## src/rtl/mod_transition_scheduler_pkg.sv

```systemverilog
// Shared types and constants for the modulation segment transition scheduler.
// The settings bundle, transition mode encodings and scheduler FSM states live here.
package mod_transition_scheduler_pkg;

    localparam int CYCLE_W    = 15;
    localparam int FREQ_DIV_W = 32;
    localparam int REP_W      = 32;
    localparam int VALUE_W    = 64;

    localparam logic [7:0] TRANSITION_MODE_SYNC_IDX  = 8'h00;
    localparam logic [7:0] TRANSITION_MODE_SYS_TIME  = 8'h01;
    localparam logic [7:0] TRANSITION_MODE_GPIO      = 8'h02;
    localparam logic [7:0] TRANSITION_MODE_EXT       = 8'h03;
    localparam logic [7:0] TRANSITION_MODE_IMMEDIATE = 8'hFF;

    localparam logic [REP_W-1:0] REP_INFINITE = 32'hFFFF_FFFF;

    typedef enum logic [2:0] {
        RUN,
        WAIT_SYNC,
        WAIT_TIME,
        WAIT_GPIO,
        EXT
    } sched_state_e;

    typedef struct packed {
        logic                        update;
        logic                        req_rd_segment;
        logic [7:0]                  transition_mode;
        logic [VALUE_W-1:0]          transition_value;
        logic [1:0][CYCLE_W-1:0]     cycle;
        logic [1:0][FREQ_DIV_W-1:0]  freq_div;
        logic [1:0][REP_W-1:0]       rep;
    } mod_settings_t;

    // GPIO mode is only a legal request when the synchroniser is built in.
    function automatic logic mode_supported(input logic [7:0] mode, input logic gpio_en);
        case (mode)
            TRANSITION_MODE_SYNC_IDX,
            TRANSITION_MODE_SYS_TIME,
            TRANSITION_MODE_EXT,
            TRANSITION_MODE_IMMEDIATE: return 1'b1;
            TRANSITION_MODE_GPIO:      return gpio_en;
            default:                   return 1'b0;
        endcase
    endfunction

endpackage

```

## src/rtl/mod_transition_scheduler_gpio_edge_sync.sv

```systemverilog
// Two-flop synchroniser plus rising-edge detector for each external trigger pin.
// An edge on a pin shows on rise_o two clocks after it is first sampled.
module gpio_edge_sync
    import mod_transition_scheduler_pkg::*;
#(
    parameter int GPIO_NUM = 4
) (
    input  logic                clk_i,
    input  logic                rst_n_i,
    input  logic [GPIO_NUM-1:0] gpio_i,
    output logic [GPIO_NUM-1:0] rise_o
);

    logic [GPIO_NUM-1:0] meta_q;
    logic [GPIO_NUM-1:0] sync_q;
    logic [GPIO_NUM-1:0] prev_q;

    always_ff @(posedge clk_i or negedge rst_n_i) begin
        if (!rst_n_i) begin
            meta_q <= '0;
            sync_q <= '0;
            prev_q <= '0;
        end else begin
            meta_q <= gpio_i;
            sync_q <= meta_q;
            prev_q <= sync_q;
        end
    end

    assign rise_o = sync_q & ~prev_q;

endmodule

```

## src/rtl/mod_transition_scheduler.sv

```systemverilog
// Chooses the active read segment of the two-segment modulation buffer and counts repeats.
// Define MOD_TRANSITION_GPIO_EN to support GPIO-triggered transitions (mode 0x02).
module mod_transition_scheduler
    import mod_transition_scheduler_pkg::*;
#(
    parameter int SYS_TIME_W = 64,
    parameter int GPIO_NUM   = 4
) (
    input  logic                  clk_i,
    input  logic                  rst_n_i,
    input  mod_settings_t         mod_settings_i,
    input  logic [SYS_TIME_W-1:0] sys_time_i,
    input  logic                  loop_done_i,
    input  logic [GPIO_NUM-1:0]   gpio_in_i,
    output logic                  segment_o,
    output logic [CYCLE_W-1:0]    cycle_o,
    output logic [FREQ_DIV_W-1:0] freq_div_o,
    output logic                  stop_o,
    output logic                  pending_o,
    output logic                  switched_o,
    output logic                  invalid_req_o
);

`ifdef MOD_TRANSITION_GPIO_EN
    localparam logic GPIO_EN = 1'b1;
`else
    localparam logic GPIO_EN = 1'b0;
`endif

    sched_state_e          state_q, state_d;
    logic                  segment_q, segment_d;
    logic                  stop_q, stop_d;
    logic [REP_W-1:0]      rep_cnt_q, rep_cnt_d;
    logic                  target_q, target_d;
    logic [SYS_TIME_W-1:0] value_q, value_d;
    logic                  switched_q, switched_d;
    logic                  invalid_q, invalid_d;

    logic                  do_switch;
    logic                  switch_seg;
    sched_state_e          switch_state;
    logic [REP_W-1:0]      cur_rep;
    logic                  gpio_hit;

`ifdef MOD_TRANSITION_GPIO_EN
    logic [1:0]            pin_q, pin_d;
    logic [GPIO_NUM-1:0]   gpio_rise;

    gpio_edge_sync #(
        .GPIO_NUM (GPIO_NUM)
    ) u_gpio_edge_sync (
        .clk_i   (clk_i),
        .rst_n_i (rst_n_i),
        .gpio_i  (gpio_in_i),
        .rise_o  (gpio_rise)
    );

    assign gpio_hit = |(gpio_rise & (GPIO_NUM'(1) << pin_q));
`else
    logic                  gpio_unused;

    assign gpio_unused = ^gpio_in_i;
    assign gpio_hit    = 1'b0;
`endif

    assign cur_rep = mod_settings_i.rep[segment_q];

    always_comb begin
        state_d      = state_q;
        segment_d    = segment_q;
        stop_d       = stop_q;
        rep_cnt_d    = rep_cnt_q;
        target_d     = target_q;
        value_d      = value_q;
        switched_d   = 1'b0;
        invalid_d    = 1'b0;
        do_switch    = 1'b0;
        switch_seg   = target_q;
        switch_state = RUN;
`ifdef MOD_TRANSITION_GPIO_EN
        pin_d        = pin_q;
`endif

        // Repeat counting on the active segment; exhaustion stops playback or, in EXT, flips segment.
        if (loop_done_i && (cur_rep != REP_INFINITE) && !stop_q) begin
            if (rep_cnt_q == cur_rep) begin
                if (state_q == EXT) begin
                    do_switch    = 1'b1;
                    switch_seg   = ~segment_q;
                    switch_state = EXT;
                end else begin
                    stop_d = 1'b1;
                end
            end else begin
                rep_cnt_d = rep_cnt_q + 32'd1;
            end
        end

        case (state_q)
            WAIT_SYNC: do_switch = loop_done_i;
            WAIT_TIME: do_switch = (sys_time_i >= value_q);
            WAIT_GPIO: do_switch = gpio_hit;
            default:   ;
        endcase

        // A fresh request overrides whatever switch the previous request would have taken.
        if (mod_settings_i.update) begin
            if (mode_supported(mod_settings_i.transition_mode, GPIO_EN)) begin
                target_d  = mod_settings_i.req_rd_segment;
                value_d   = mod_settings_i.transition_value[SYS_TIME_W-1:0];
                do_switch = 1'b0;
`ifdef MOD_TRANSITION_GPIO_EN
                pin_d     = mod_settings_i.transition_value[1:0];
`endif
                case (mod_settings_i.transition_mode)
                    TRANSITION_MODE_SYNC_IDX: state_d = WAIT_SYNC;
                    TRANSITION_MODE_SYS_TIME: state_d = WAIT_TIME;
`ifdef MOD_TRANSITION_GPIO_EN
                    TRANSITION_MODE_GPIO:     state_d = WAIT_GPIO;
`endif
                    TRANSITION_MODE_EXT: begin
                        do_switch    = 1'b1;
                        switch_seg   = mod_settings_i.req_rd_segment;
                        switch_state = EXT;
                    end
                    default: begin
                        do_switch    = 1'b1;
                        switch_seg   = mod_settings_i.req_rd_segment;
                        switch_state = RUN;
                    end
                endcase
            end else begin
                invalid_d = 1'b1;
            end
        end

        if (do_switch) begin
            segment_d  = switch_seg;
            switched_d = 1'b1;
            stop_d     = 1'b0;
            rep_cnt_d  = '0;
            state_d    = switch_state;
        end
    end

    always_ff @(posedge clk_i or negedge rst_n_i) begin
        if (!rst_n_i) begin
            state_q    <= RUN;
            segment_q  <= 1'b0;
            stop_q     <= 1'b0;
            rep_cnt_q  <= '0;
            target_q   <= 1'b0;
            value_q    <= '0;
            switched_q <= 1'b0;
            invalid_q  <= 1'b0;
        end else begin
            state_q    <= state_d;
            segment_q  <= segment_d;
            stop_q     <= stop_d;
            rep_cnt_q  <= rep_cnt_d;
            target_q   <= target_d;
            value_q    <= value_d;
            switched_q <= switched_d;
            invalid_q  <= invalid_d;
        end
    end

`ifdef MOD_TRANSITION_GPIO_EN
    always_ff @(posedge clk_i or negedge rst_n_i) begin
        if (!rst_n_i) begin
            pin_q <= 2'd0;
        end else begin
            pin_q <= pin_d;
        end
    end
`endif

    assign segment_o     = segment_q;
    assign cycle_o       = mod_settings_i.cycle[segment_q];
    assign freq_div_o    = mod_settings_i.freq_div[segment_q];
    assign stop_o        = stop_q;
    assign pending_o     = (state_q == WAIT_SYNC) || (state_q == WAIT_TIME) || (state_q == WAIT_GPIO);
    assign switched_o    = switched_q;
    assign invalid_req_o = invalid_q;

endmodule

```

## config.mk

```make
export PLATFORM = asap7
export DESIGN_NAME = mod_transition_scheduler
export DESIGN_NICKNAME = d
export VERILOG_FILES = /design/src/rtl/mod_transition_scheduler_pkg.sv /design/src/rtl/mod_transition_scheduler_gpio_edge_sync.sv /design/src/rtl/mod_transition_scheduler.sv
export SDC_FILE = /design/constraint.sdc
export NUM_CORES = 1
export LEC_CHECK = 0
export ABC_AREA = 1
export BUFFER_PORTS_ARGS = -buffer_cell BUFx2_ASAP7_75t_R
export CAP_MARGIN = 25
export CORE_MARGIN = 1.5
export CORE_UTILIZATION = 54
export CORNER = TC
export CTS_BUF_LIST = BUFx2_ASAP7_75t_R
export DETAILED_ROUTE_END_ITERATION = 6
export PLACE_DENSITY = 0.91
export SYNTH_ARGS = -nofsm -noshare
export SYNTH_HDL_FRONTEND = slang
export SYNTH_SLANG_ARGS = --single-unit
```

## constraint.sdc

```tcl
# times in ps, capacitances in fF
create_clock -name clk_i -period 470 [get_ports clk_i]
set_input_delay 94 -clock clk_i [delete_from_list [all_inputs] [get_ports clk_i]]
set_output_delay 94 -clock clk_i [all_outputs]
set_load 1 [all_outputs]
```

==> flow_metrics.tcl, run 1 <==
set metrics [dict create \
    tightestPinTransition_ps 211 \
    clk_pin_slew_ps 62 \
    ff2ff_setup_slack_ps 2 \
    die-area_um2 367 \
    grt-ovfl-total 0 \
    final-hold-violation-count 0 \
    relSlewSlack 0.339 \
    required_ps 546 \
    seq_area_um2 39.4 \
    worst_r2r_path_depth 14 \
    grt_max_degree 90 \
    worstSetupStartpointType "flop" \
    p_per_area_nw_per_um2 8490 \
    final_util 0.685 \
    final.min_clock_period_ps 468 \
    vias 11441 \
    drtAntennaViolNets 0 \
    fill_cells 1273 \
    initial_core_util 0.549 \
    dp_hpwl_um 3060 \
    cts_max_path_buffers 2 \
    clock_sinks 104 \
    rows 59 \
    cts_max_level 3 \
    arrival_ps 544 \
    drc 0 \
    cts_tree "built" \
    first_pass_iters 3 \
    final_area_um2 176 \
    synth_top_flop_cell "DFFASRHQNx1" \
    ios 355 \
    worstSetupPathType "reg -> reg" \
    synth_area_leaders "DFFASRHQNx1 28%, NOR2x1 15%, OAI21x1 7.9%" \
    hold_path_class "in -> async" \
    synth_top_area_frac 0.279 \
    syn-instance-count 1168 \
    p_leak_uw 0.126 \
    critPathMaxFanout 74 \
    multi_input_area_um2 93.2 \
    r2r_end "rep_cnt_q[31]$_DFFE_PN0P_" \
    post_dp_cell_area_um2 172 \
    ys_warn_count 1 \
    yosys.area.top_type "DFFASRHQNx1" \
    finalCritPeriodShare 0.995 \
    via_per_inst 6.61 \
    core_area_um2 257 \
    ys_types 34 \
    n_antenna_cell 0 \
    first_global_vias 11140 \
    grt_pass1_wl_um 5470 \
    finalMaxSlewViolations 0 \
    fmaxAchievable_mhz 2140 \
    worstReg2RegStart "segment_o$_DFFE_PN0P_" \
    clock_skew_ps 12.6 \
    syn_avg_cell_area_um2 0.121 \
    irDropWorstVdd_mv 5.37 \
    die_x_um 19.2 \
    gp_congestion 0.603 \
    tns_ps 0 \
    hold_slack_ps 6.77 \
    hold_buffers 0 \
    numPortBuffers 350 \
    cp-end-kind "flop" \
    drt_iter0_markers 206 \
    track_usage 0.115 \
    ys_ff_latch 104 \
    clock_latency_ps 82 \
    setup_viol 0 \
    nNetsFinal 1911 \
    power_uw 1500 \
    drive_gt1_frac 0.376 \
    die_h_um 19.2 \
    cts_root_buf "BUFx2" \
    status "completed" \
    synthesis.area_um2 141 \
    ys_seq_area_frac 0.279 \
    async_flop_share 1.00 \
    wl_per_cell_um 2.06 \
    syn2layout_area_growth_pct 24.9 \
    drt_wl_total_um 3560 \
    drv_cap 0 \
    numCtsBuffers 9 \
]
-- cell usage in the layout, fill, tap and decap left out, drive strengths merged, types with 5 or more instances in the layout --
master	n
BUF	380
OAI21	96
AOI21	28
AND2	118
OA21	8
MAJ	13
OAI22	16
AND3	36
TIEHI	104
NOR2	255
INV	105
AO21	121
AND4	6
XNOR2	34
NOR3	6
NAND2	123
NAND3	13
DFFASRHQN	104
XOR2	20
CKINVDC	6
AOI22	5
-- per-layer routing --
layer  global-route usage  wire [um]  share of wire
M5                 0.0468        238          0.067
M6                      0          0              0
M4                 0.0492        479           0.13
M2                  0.236       1180           0.33
M3                  0.231       1660           0.47
M7                      0          0              0
-- cell usage after synthesis, types with 3 or more instances --
master	instances
OR2x2	4
BUFx3	3
AOI21x1	28
NAND3x1	13
NAND2x1	122
NOR3x2	4
OA22x2	4
BUFx2	27
OAI22x1	16
OAI21x1	96
NOR2x2	6
AND3x1	36
BUFx12f	4
BUFx4f	4
DFFASRHQNx1	104
XOR2x2	20
AO21x1	121
AND4x1	6
BUFx6f	7
OA21x2	8
AND2x2	118
XNOR2x2	34
NOR2x1	249
INVx1	102
AOI22x1	5
AO22x1	4
MAJx2	13
-- flip-flops by register name, indices dropped and copies added, names as in the netlist --
register / cells
invalid_req_o: 1
segment_o: 1
value_q: 64
stop_o: 1
rep_cnt_q: 32
state_q: 3
target_q: 1
switched_o: 1
-- what timing repair did --
action,in CTS,in global routing
endpoints found under the setup margin,0,32
resized for setup,0,21
setup buffers,0,2
-- where the power goes --
group / leakage [uW] / internal, uW / total [uW] / switching, uW
clock network: 0.00223 / 38.7 / 155 / 117
logic: 0.106 / 451 / 940 / 489
registers: 0.0183 / 313 / 401 / 88.2
-- critical path, stage by stage, from the launching register on --
cell and delay (ps):
DFFASRHQNx1 78, BUFx6f 37, NOR2x1 45, OAI21x1 23
NAND2x1 16, NAND2x1 15, NOR2x1 12, NAND2x1 14
NOR2x1 22, NAND2x2 21, AND2x2 51, NAND2x1 26
BUFx3 26, NOR3x1 19, NOR3x2 18
-- metrics by stage --
step	instances	setup WS, ps
2_1_floorplan	1271	79.8
3_3_place_gp	1713	15.6
3_5_place_dp	1713	12.6
4_1_cts	1729	0.659
5_1_grt	1731	-0.798
6_report	1731	2.36
-- cell type report --
class	count	area share
Tie cell	104	0.0258
Timing Repair Buffer	371	0.159
Clock inverter	7	0.0130
Sequential cell	104	0.224
Inverter	104	0.0261
Clock buffer	9	0.00372
Multi-Input combinational cell	914	0.529
Tap cell	118	0.0195
-- cells by family (layout without fill, tap and decap cells) --
family | count (synthesis) | after routing | synth area share
other | 1 | 104 | 0.000310
AND/OR/NAND/NOR | 565 | 565 | 0.368
XOR/XNOR | 54 | 54 | 0.0614
adder cells (fa/ha/maj) | 13 | 13 | 0.0121
AO/OA/AOI/OAI | 282 | 282 | 0.213
flip-flops | 104 | 104 | 0.279
buffers and inverters | 149 | 491 | 0.0663
-- worst max path at each step --
stage          cells past startpoint  slack, ps                   from                         to
2_1_floorplan                     15         80  segment_o$_DFFE_PN0P_  rep_cnt_q[31]$_DFFE_PN0P_
3_3_place_gp                      13         16  segment_o$_DFFE_PN0P_   rep_cnt_q[0]$_DFFE_PN0P_
3_5_place_dp                      13         13  segment_o$_DFFE_PN0P_   rep_cnt_q[0]$_DFFE_PN0P_
4_1_cts                           13        0.7  segment_o$_DFFE_PN0P_   rep_cnt_q[0]$_DFFE_PN0P_
5_1_grt                           15       -0.8  segment_o$_DFFE_PN0P_   rep_cnt_q[2]$_DFFE_PN0P_
6_report                          14          2  segment_o$_DFFE_PN0P_  rep_cnt_q[31]$_DFFE_PN0P_
Power figures use the tool's default switching activity.
==> run 2, diff against run 1 <==
- CORE_MARGIN: 1.5 -> not set
- RECOVER_POWER: not set -> 50
==> flow_metrics.tcl, run 2 (synthesized netlist as in run 1, its figures left out) <==
set metrics [dict create \
    p_per_area_nw_per_um2 8530 \
    drt_wl_total_um 3380 \
    relSlewSlack -0.119 \
    numPortBuffers 350 \
    via_per_inst 6.56 \
    die_h_um 18.2 \
    wl_m2_um 1030 \
    syn2layout_area_growth_pct 24.7 \
    clock_skew_ps 13.2 \
    gp_congestion 0.574 \
    worstReg2RegStart "segment_o$_DFFE_PN0P_" \
    holdPathStages 2 \
    failed_checks "slew limit" \
    wl_per_cell_um 1.95 \
    clock_latency_ps 83 \
    tns_ps 0 \
    die-area_um2 330 \
    hold_path_class "in -> reg" \
    nNetsFinal 1912 \
    worst_r2r_path_depth 15 \
    die_x_um 18.2 \
    grt-ovfl-total 0 \
    n_antenna_cell 0 \
    required_ps 531 \
    placed_cells 1709 \
    drt_iter0_markers 274 \
    cts_tree "built" \
    initial_core_util 0.551 \
    instances_no_fill 1732 \
    rsz0062_at_grt "no" \
    arrival_ps 520 \
    dp_hpwl_um 2830 \
    hold_slack_ps 16.9 \
    wl_m4_um 507 \
    drc 0 \
    power_uw 1500 \
    core_area_um2 256 \
    dp_slack_ps 0.345 \
    drive_gt1_frac 0.375 \
    cts_max_level 3 \
    cts_max_path_buffers 2 \
    worstSetupPathType "reg -> reg" \
    clk_pin_slew_ps 71 \
    seq_area_um2 39.4 \
    wl_m3_um 1660 \
    finalCritPeriodShare 0.977 \
    hold_buffers 0 \
    first_global_vias 11263 \
    grt_pass1_wl_um 5280 \
    drv_cap 0 \
    final-hold-violation-count 0 \
    top_register "value_q" \
    vias 11355 \
    critPathMaxFanout 46 \
    first_pass_iters 5 \
    status "complete, but fails checks" \
    drtAntennaViolNets 0 \
    clock_sinks 104 \
    layout_commonest_cell "BUFx2" \
    fill_cells 1279 \
    top_regs "value_q: 64 flops, rep_cnt_q: 32 flops, state_q: 3 flops" \
    rows 59 \
    worstSetupStartpointType "flop" \
    numCtsBuffers 9 \
    cts_root_buf "BUFx2" \
    fmaxAchievable_mhz 2180 \
    final.min_clock_period_ps 459 \
    worstHoldStart "mod_settings_i[187]" \
    setup_viol 0 \
    finalMaxSlewViolations 67 \
    ios 355 \
    min_to "value_q[29]$_DFFE_PN0P_" \
    ff2ff_setup_slack_ps 11 \
    tightestPinTransition_ps 358 \
    grt_max_degree 123 \
    irDropWorstVdd_mv 5.58 \
    final_cell_mix "361 x BUFx2, 247 x NOR2x1, 121 x NAND2x1, 121 x AO21x1, 116 x AND2x2" \
    track_usage 0.124 \
    setup_slack_ps 10.7 \
    largest_reg_flops 64 \
    r2r_end "rep_cnt_q[9]$_DFFE_PN0P_" \
    cp-end-kind "flop" \
    multi_input_area_um2 92.6 \
    p_leak_uw 0.126 \
]
[run 2: critical path, stage by stage, from the launching register on]
cell	delay, ps
DFFASRHQNx1	67
BUFx3	28
BUFx24	30
AND2x4	40
OAI21x1	14
NAND2x1	14
NAND2x1	16
NOR2x1	14
NAND2x1	17
NOR2x1	24
NAND2x2	30
NAND2x2	25
BUFx6f	30
OR2x2	27
NAND2x1	11
AND3x1	27
[run 2: per-layer routing]
metal / vias to the layer above / track usage / part of all wire
M1: 4530 / - / -
M2: 5881 / 0.249 / 0.30
M3: 784 / 0.260 / 0.49
M4: 160 / 0.0548 / 0.15
M5: 0 / 0.0407 / 0.053
M6: 0 / 0 / 0
M7: - / 0 / 0
[run 2: repair_timing]
action | in CTS | in global routing
setup buffers | 2 | 3
resized for setup | 3 | 5
pin swaps | 0 | 2
gates cloned | 1 | 0
endpoints found under the setup margin | 22 | 16
[run 2: how the worst max path moves through the flow]
stage | start | endpoint | slack (ps) | cells past startpoint
global placement | segment_o$_DFFE_PN0P_ | rep_cnt_q[0]$_DFFE_PN0P_ | 4 | 13
floorplan | segment_o$_DFFE_PN0P_ | rep_cnt_q[31]$_DFFE_PN0P_ | 80 | 15
global route | segment_o$_DFFE_PN0P_ | freq_div_o[24] | 2 | 6
CTS | segment_o$_DFFE_PN0P_ | rep_cnt_q[5]$_DFFE_PN0P_ | 14 | 15
detailed placement | segment_o$_DFFE_PN0P_ | rep_cnt_q[0]$_DFFE_PN0P_ | 0.3 | 13
finish | segment_o$_DFFE_PN0P_ | rep_cnt_q[9]$_DFFE_PN0P_ | 11 | 15
[run 2: report_power, final]
part           switching (uW)  total [uW]  internal, uW
clock network             118         157          39.0
registers                86.2         399           313
logic                     488         946           458
[run 2: final cells by class]
class,instances,area share
Multi-Input combinational cell,914,0.526
Tap cell,118,0.0196
Inverter,104,0.0262
Sequential cell,104,0.224
Timing Repair Buffer,372,0.162
Tie cell,104,0.0258
Clock buffer,9,0.00373
Clock inverter,7,0.0128
[run 2: through the flow]
step	cell area [um2]	utilization
6_report	176	0.686
3_3_place_gp	172	0.671
3_5_place_dp	172	0.671
5_1_grt	176	0.686
2_1_floorplan	146	-
4_1_cts	176	0.685
==> run 3, diff against run 2 <==
- CORE_ASPECT_RATIO: not set -> 0.5
- RECOVER_POWER: 50 -> not set
==> flow_metrics.tcl, run 3 (synthesized netlist as in run 1, its figures left out) <==
set metrics [dict create \
    final-hold-violation-count 0 \
    cts_max_level 3 \
    first_global_vias 11615 \
    wl_m4_um 497 \
    holdPathStages 2 \
    gp_congestion 0.727 \
    fmaxAchievable_mhz 2170 \
    clock_sinks 104 \
    largest_reg_flops 64 \
    wl_per_cell_um 2.19 \
    layout_commonest_cell "BUFx2" \
    via_per_inst 6.86 \
    finalMaxSlewViolations 0 \
    cts_tree "built" \
    grt-ovfl-total 0 \
    setup_slack_ps 8.32 \
    die_h_um 13.4 \
    setup_viol 0 \
    top_regs "value_q: 64 flops, rep_cnt_q: 32 flops, state_q: 3 flops" \
    drt_wl_total_um 3710 \
    p_leak_uw 0.123 \
    drc 0 \
    drtAntennaViolNets 0 \
    cts_root_buf "BUFx2" \
    clk_pin_slew_ps 55 \
    cp-end-kind "flop" \
    worst_r2r_path_depth 14 \
    nNetsFinal 1911 \
    grt_max_degree 81 \
    top_register "value_q" \
    cts_max_path_buffers 2 \
    dp_slack_ps 1.38 \
    drv_cap 0 \
    hold_buffers 0 \
    irDropWorstVdd_mv 3.67 \
    arrival_ps 517 \
    placed_cells 1680 \
    numPortBuffers 350 \
    worstSetupPathType "reg -> reg" \
    initial_core_util 0.546 \
    finalCritPeriodShare 0.982 \
    rsz0062_at_grt "no" \
    critPathMaxFanout 34 \
    ff2ff_setup_slack_ps 8 \
    numCtsBuffers 9 \
    min_to "state_q[0]$_DFFE_PN0P_" \
    r2r_end "rep_cnt_q[23]$_DFFE_PN0P_" \
    die-area_um2 334 \
    clock_skew_ps 10.3 \
    final.min_clock_period_ps 462 \
    worstHoldStart "mod_settings_i[222]" \
    ios 355 \
    instances_no_fill 1696 \
    track_usage 0.133 \
    required_ps 525 \
    relSlewSlack 0.410 \
    wl_m2_um 1100 \
    drive_gt1_frac 0.372 \
    wl_m3_um 1870 \
    first_pass_iters 4 \
    tns_ps 0 \
    n_antenna_cell 0 \
    tightestPinTransition_ps 189 \
    status "completed" \
    p_per_area_nw_per_um2 8460 \
    final_util 0.667 \
    vias 11637 \
    die_x_um 24.9 \
    dp_hpwl_um 3170 \
    core_area_um2 258 \
    worstSetupStartpointType "flop" \
    hold_path_class "in -> reg" \
    syn2layout_area_growth_pct 22.2 \
    grt_pass1_wl_um 5620 \
    drt_iter0_markers 228 \
    rows 42 \
    final_cell_mix "360 x BUFx2, 249 x NOR2x1, 122 x NAND2x1, 121 x AO21x1, 118 x AND2x2" \
    clock_latency_ps 77 \
    worstReg2RegStart "segment_o$_DFFE_PN0P_" \
]
-- run 3: cell types whose count changed in the layout (fill, tap and decap cells not counted), sizes merged --
cell	delta
CKINVDC	-6
INV	+3
BUF	+1
-- run 3: cell type report --
type,instances,area (um2)
multi-input cells,914,92.3
fillers,1283,85.9
flip-flops and latches,104,39.4
repair buffers,371,28.0
inverters,104,4.61
tie cells,104,4.55
well taps,84,2.45
clock buffers,11,0.802
clock inverters,4,0.379
-- run 3: critical path: stages (launching register included) --
cell and delay, ps:
DFFASRHQNx1 69, BUFx6f 27, BUFx6f 34, AND2x2 37
OAI21x1 16, NAND2x1 12, NAND2x1 13, NOR2x1 16
NAND2x1 15, NOR2x1 24, NAND2x2 26, AND2x2 55
NAND2x1 34, XOR2x2 38, NOR2x1 10
-- run 3: routing by layer --
metal / share of wire / GRT usage / up-vias
M2: 0.30 / 0.251 / 6017
M7: 0 / 0 / -
M4: 0.13 / 0.0529 / 218
M3: 0.50 / 0.289 / 875
M1: - / - / 4527
M6: 0 / 0 / 0
M5: 0.067 / 0.0546 / 0
-- run 3: what timing repair did --
action	in CTS	in global routing
hold endpoints to repair	0	0
endpoints found under the setup margin	17	11
pin swaps	0	0
setup buffers	1	0
resized for setup	0	1
gates cloned	0	0
-- run 3: worst max path at each step --
stage / depth (start not counted) / to / slack (ps) / startpoint
6_report: 14 / rep_cnt_q[23]$_DFFE_PN0P_ / 8 / segment_o$_DFFE_PN0P_
5_1_grt: 14 / rep_cnt_q[23]$_DFFE_PN0P_ / 1 / segment_o$_DFFE_PN0P_
4_1_cts: 15 / rep_cnt_q[29]$_DFFE_PN0P_ / 21 / segment_o$_DFFE_PN0P_
3_5_place_dp: 13 / rep_cnt_q[23]$_DFFE_PN0P_ / 1 / segment_o$_DFFE_PN0P_
3_3_place_gp: 13 / rep_cnt_q[23]$_DFFE_PN0P_ / 8 / segment_o$_DFFE_PN0P_
2_1_floorplan: 15 / rep_cnt_q[31]$_DFFE_PN0P_ / 80 / segment_o$_DFFE_PN0P_
-- run 3: through the flow --
step                      power, uW  instance area (um2)  hold WS, ps
final                          1460                  172         22.0
after global routing           1510                  172         12.5
after CTS                      1460                  172         18.2
after detailed placement       1340                  171         64.6
after global placement         1320                  171         62.4
after floorplan                1180                  146         60.2
-- run 3: report_power, final --
| group | switching, uW | internal (uW) |
|---|---|---|
| Sequential | 88.6 | 312 |
| Combinational | 492 | 447 |
| Clock | 90.4 | 28.5 |
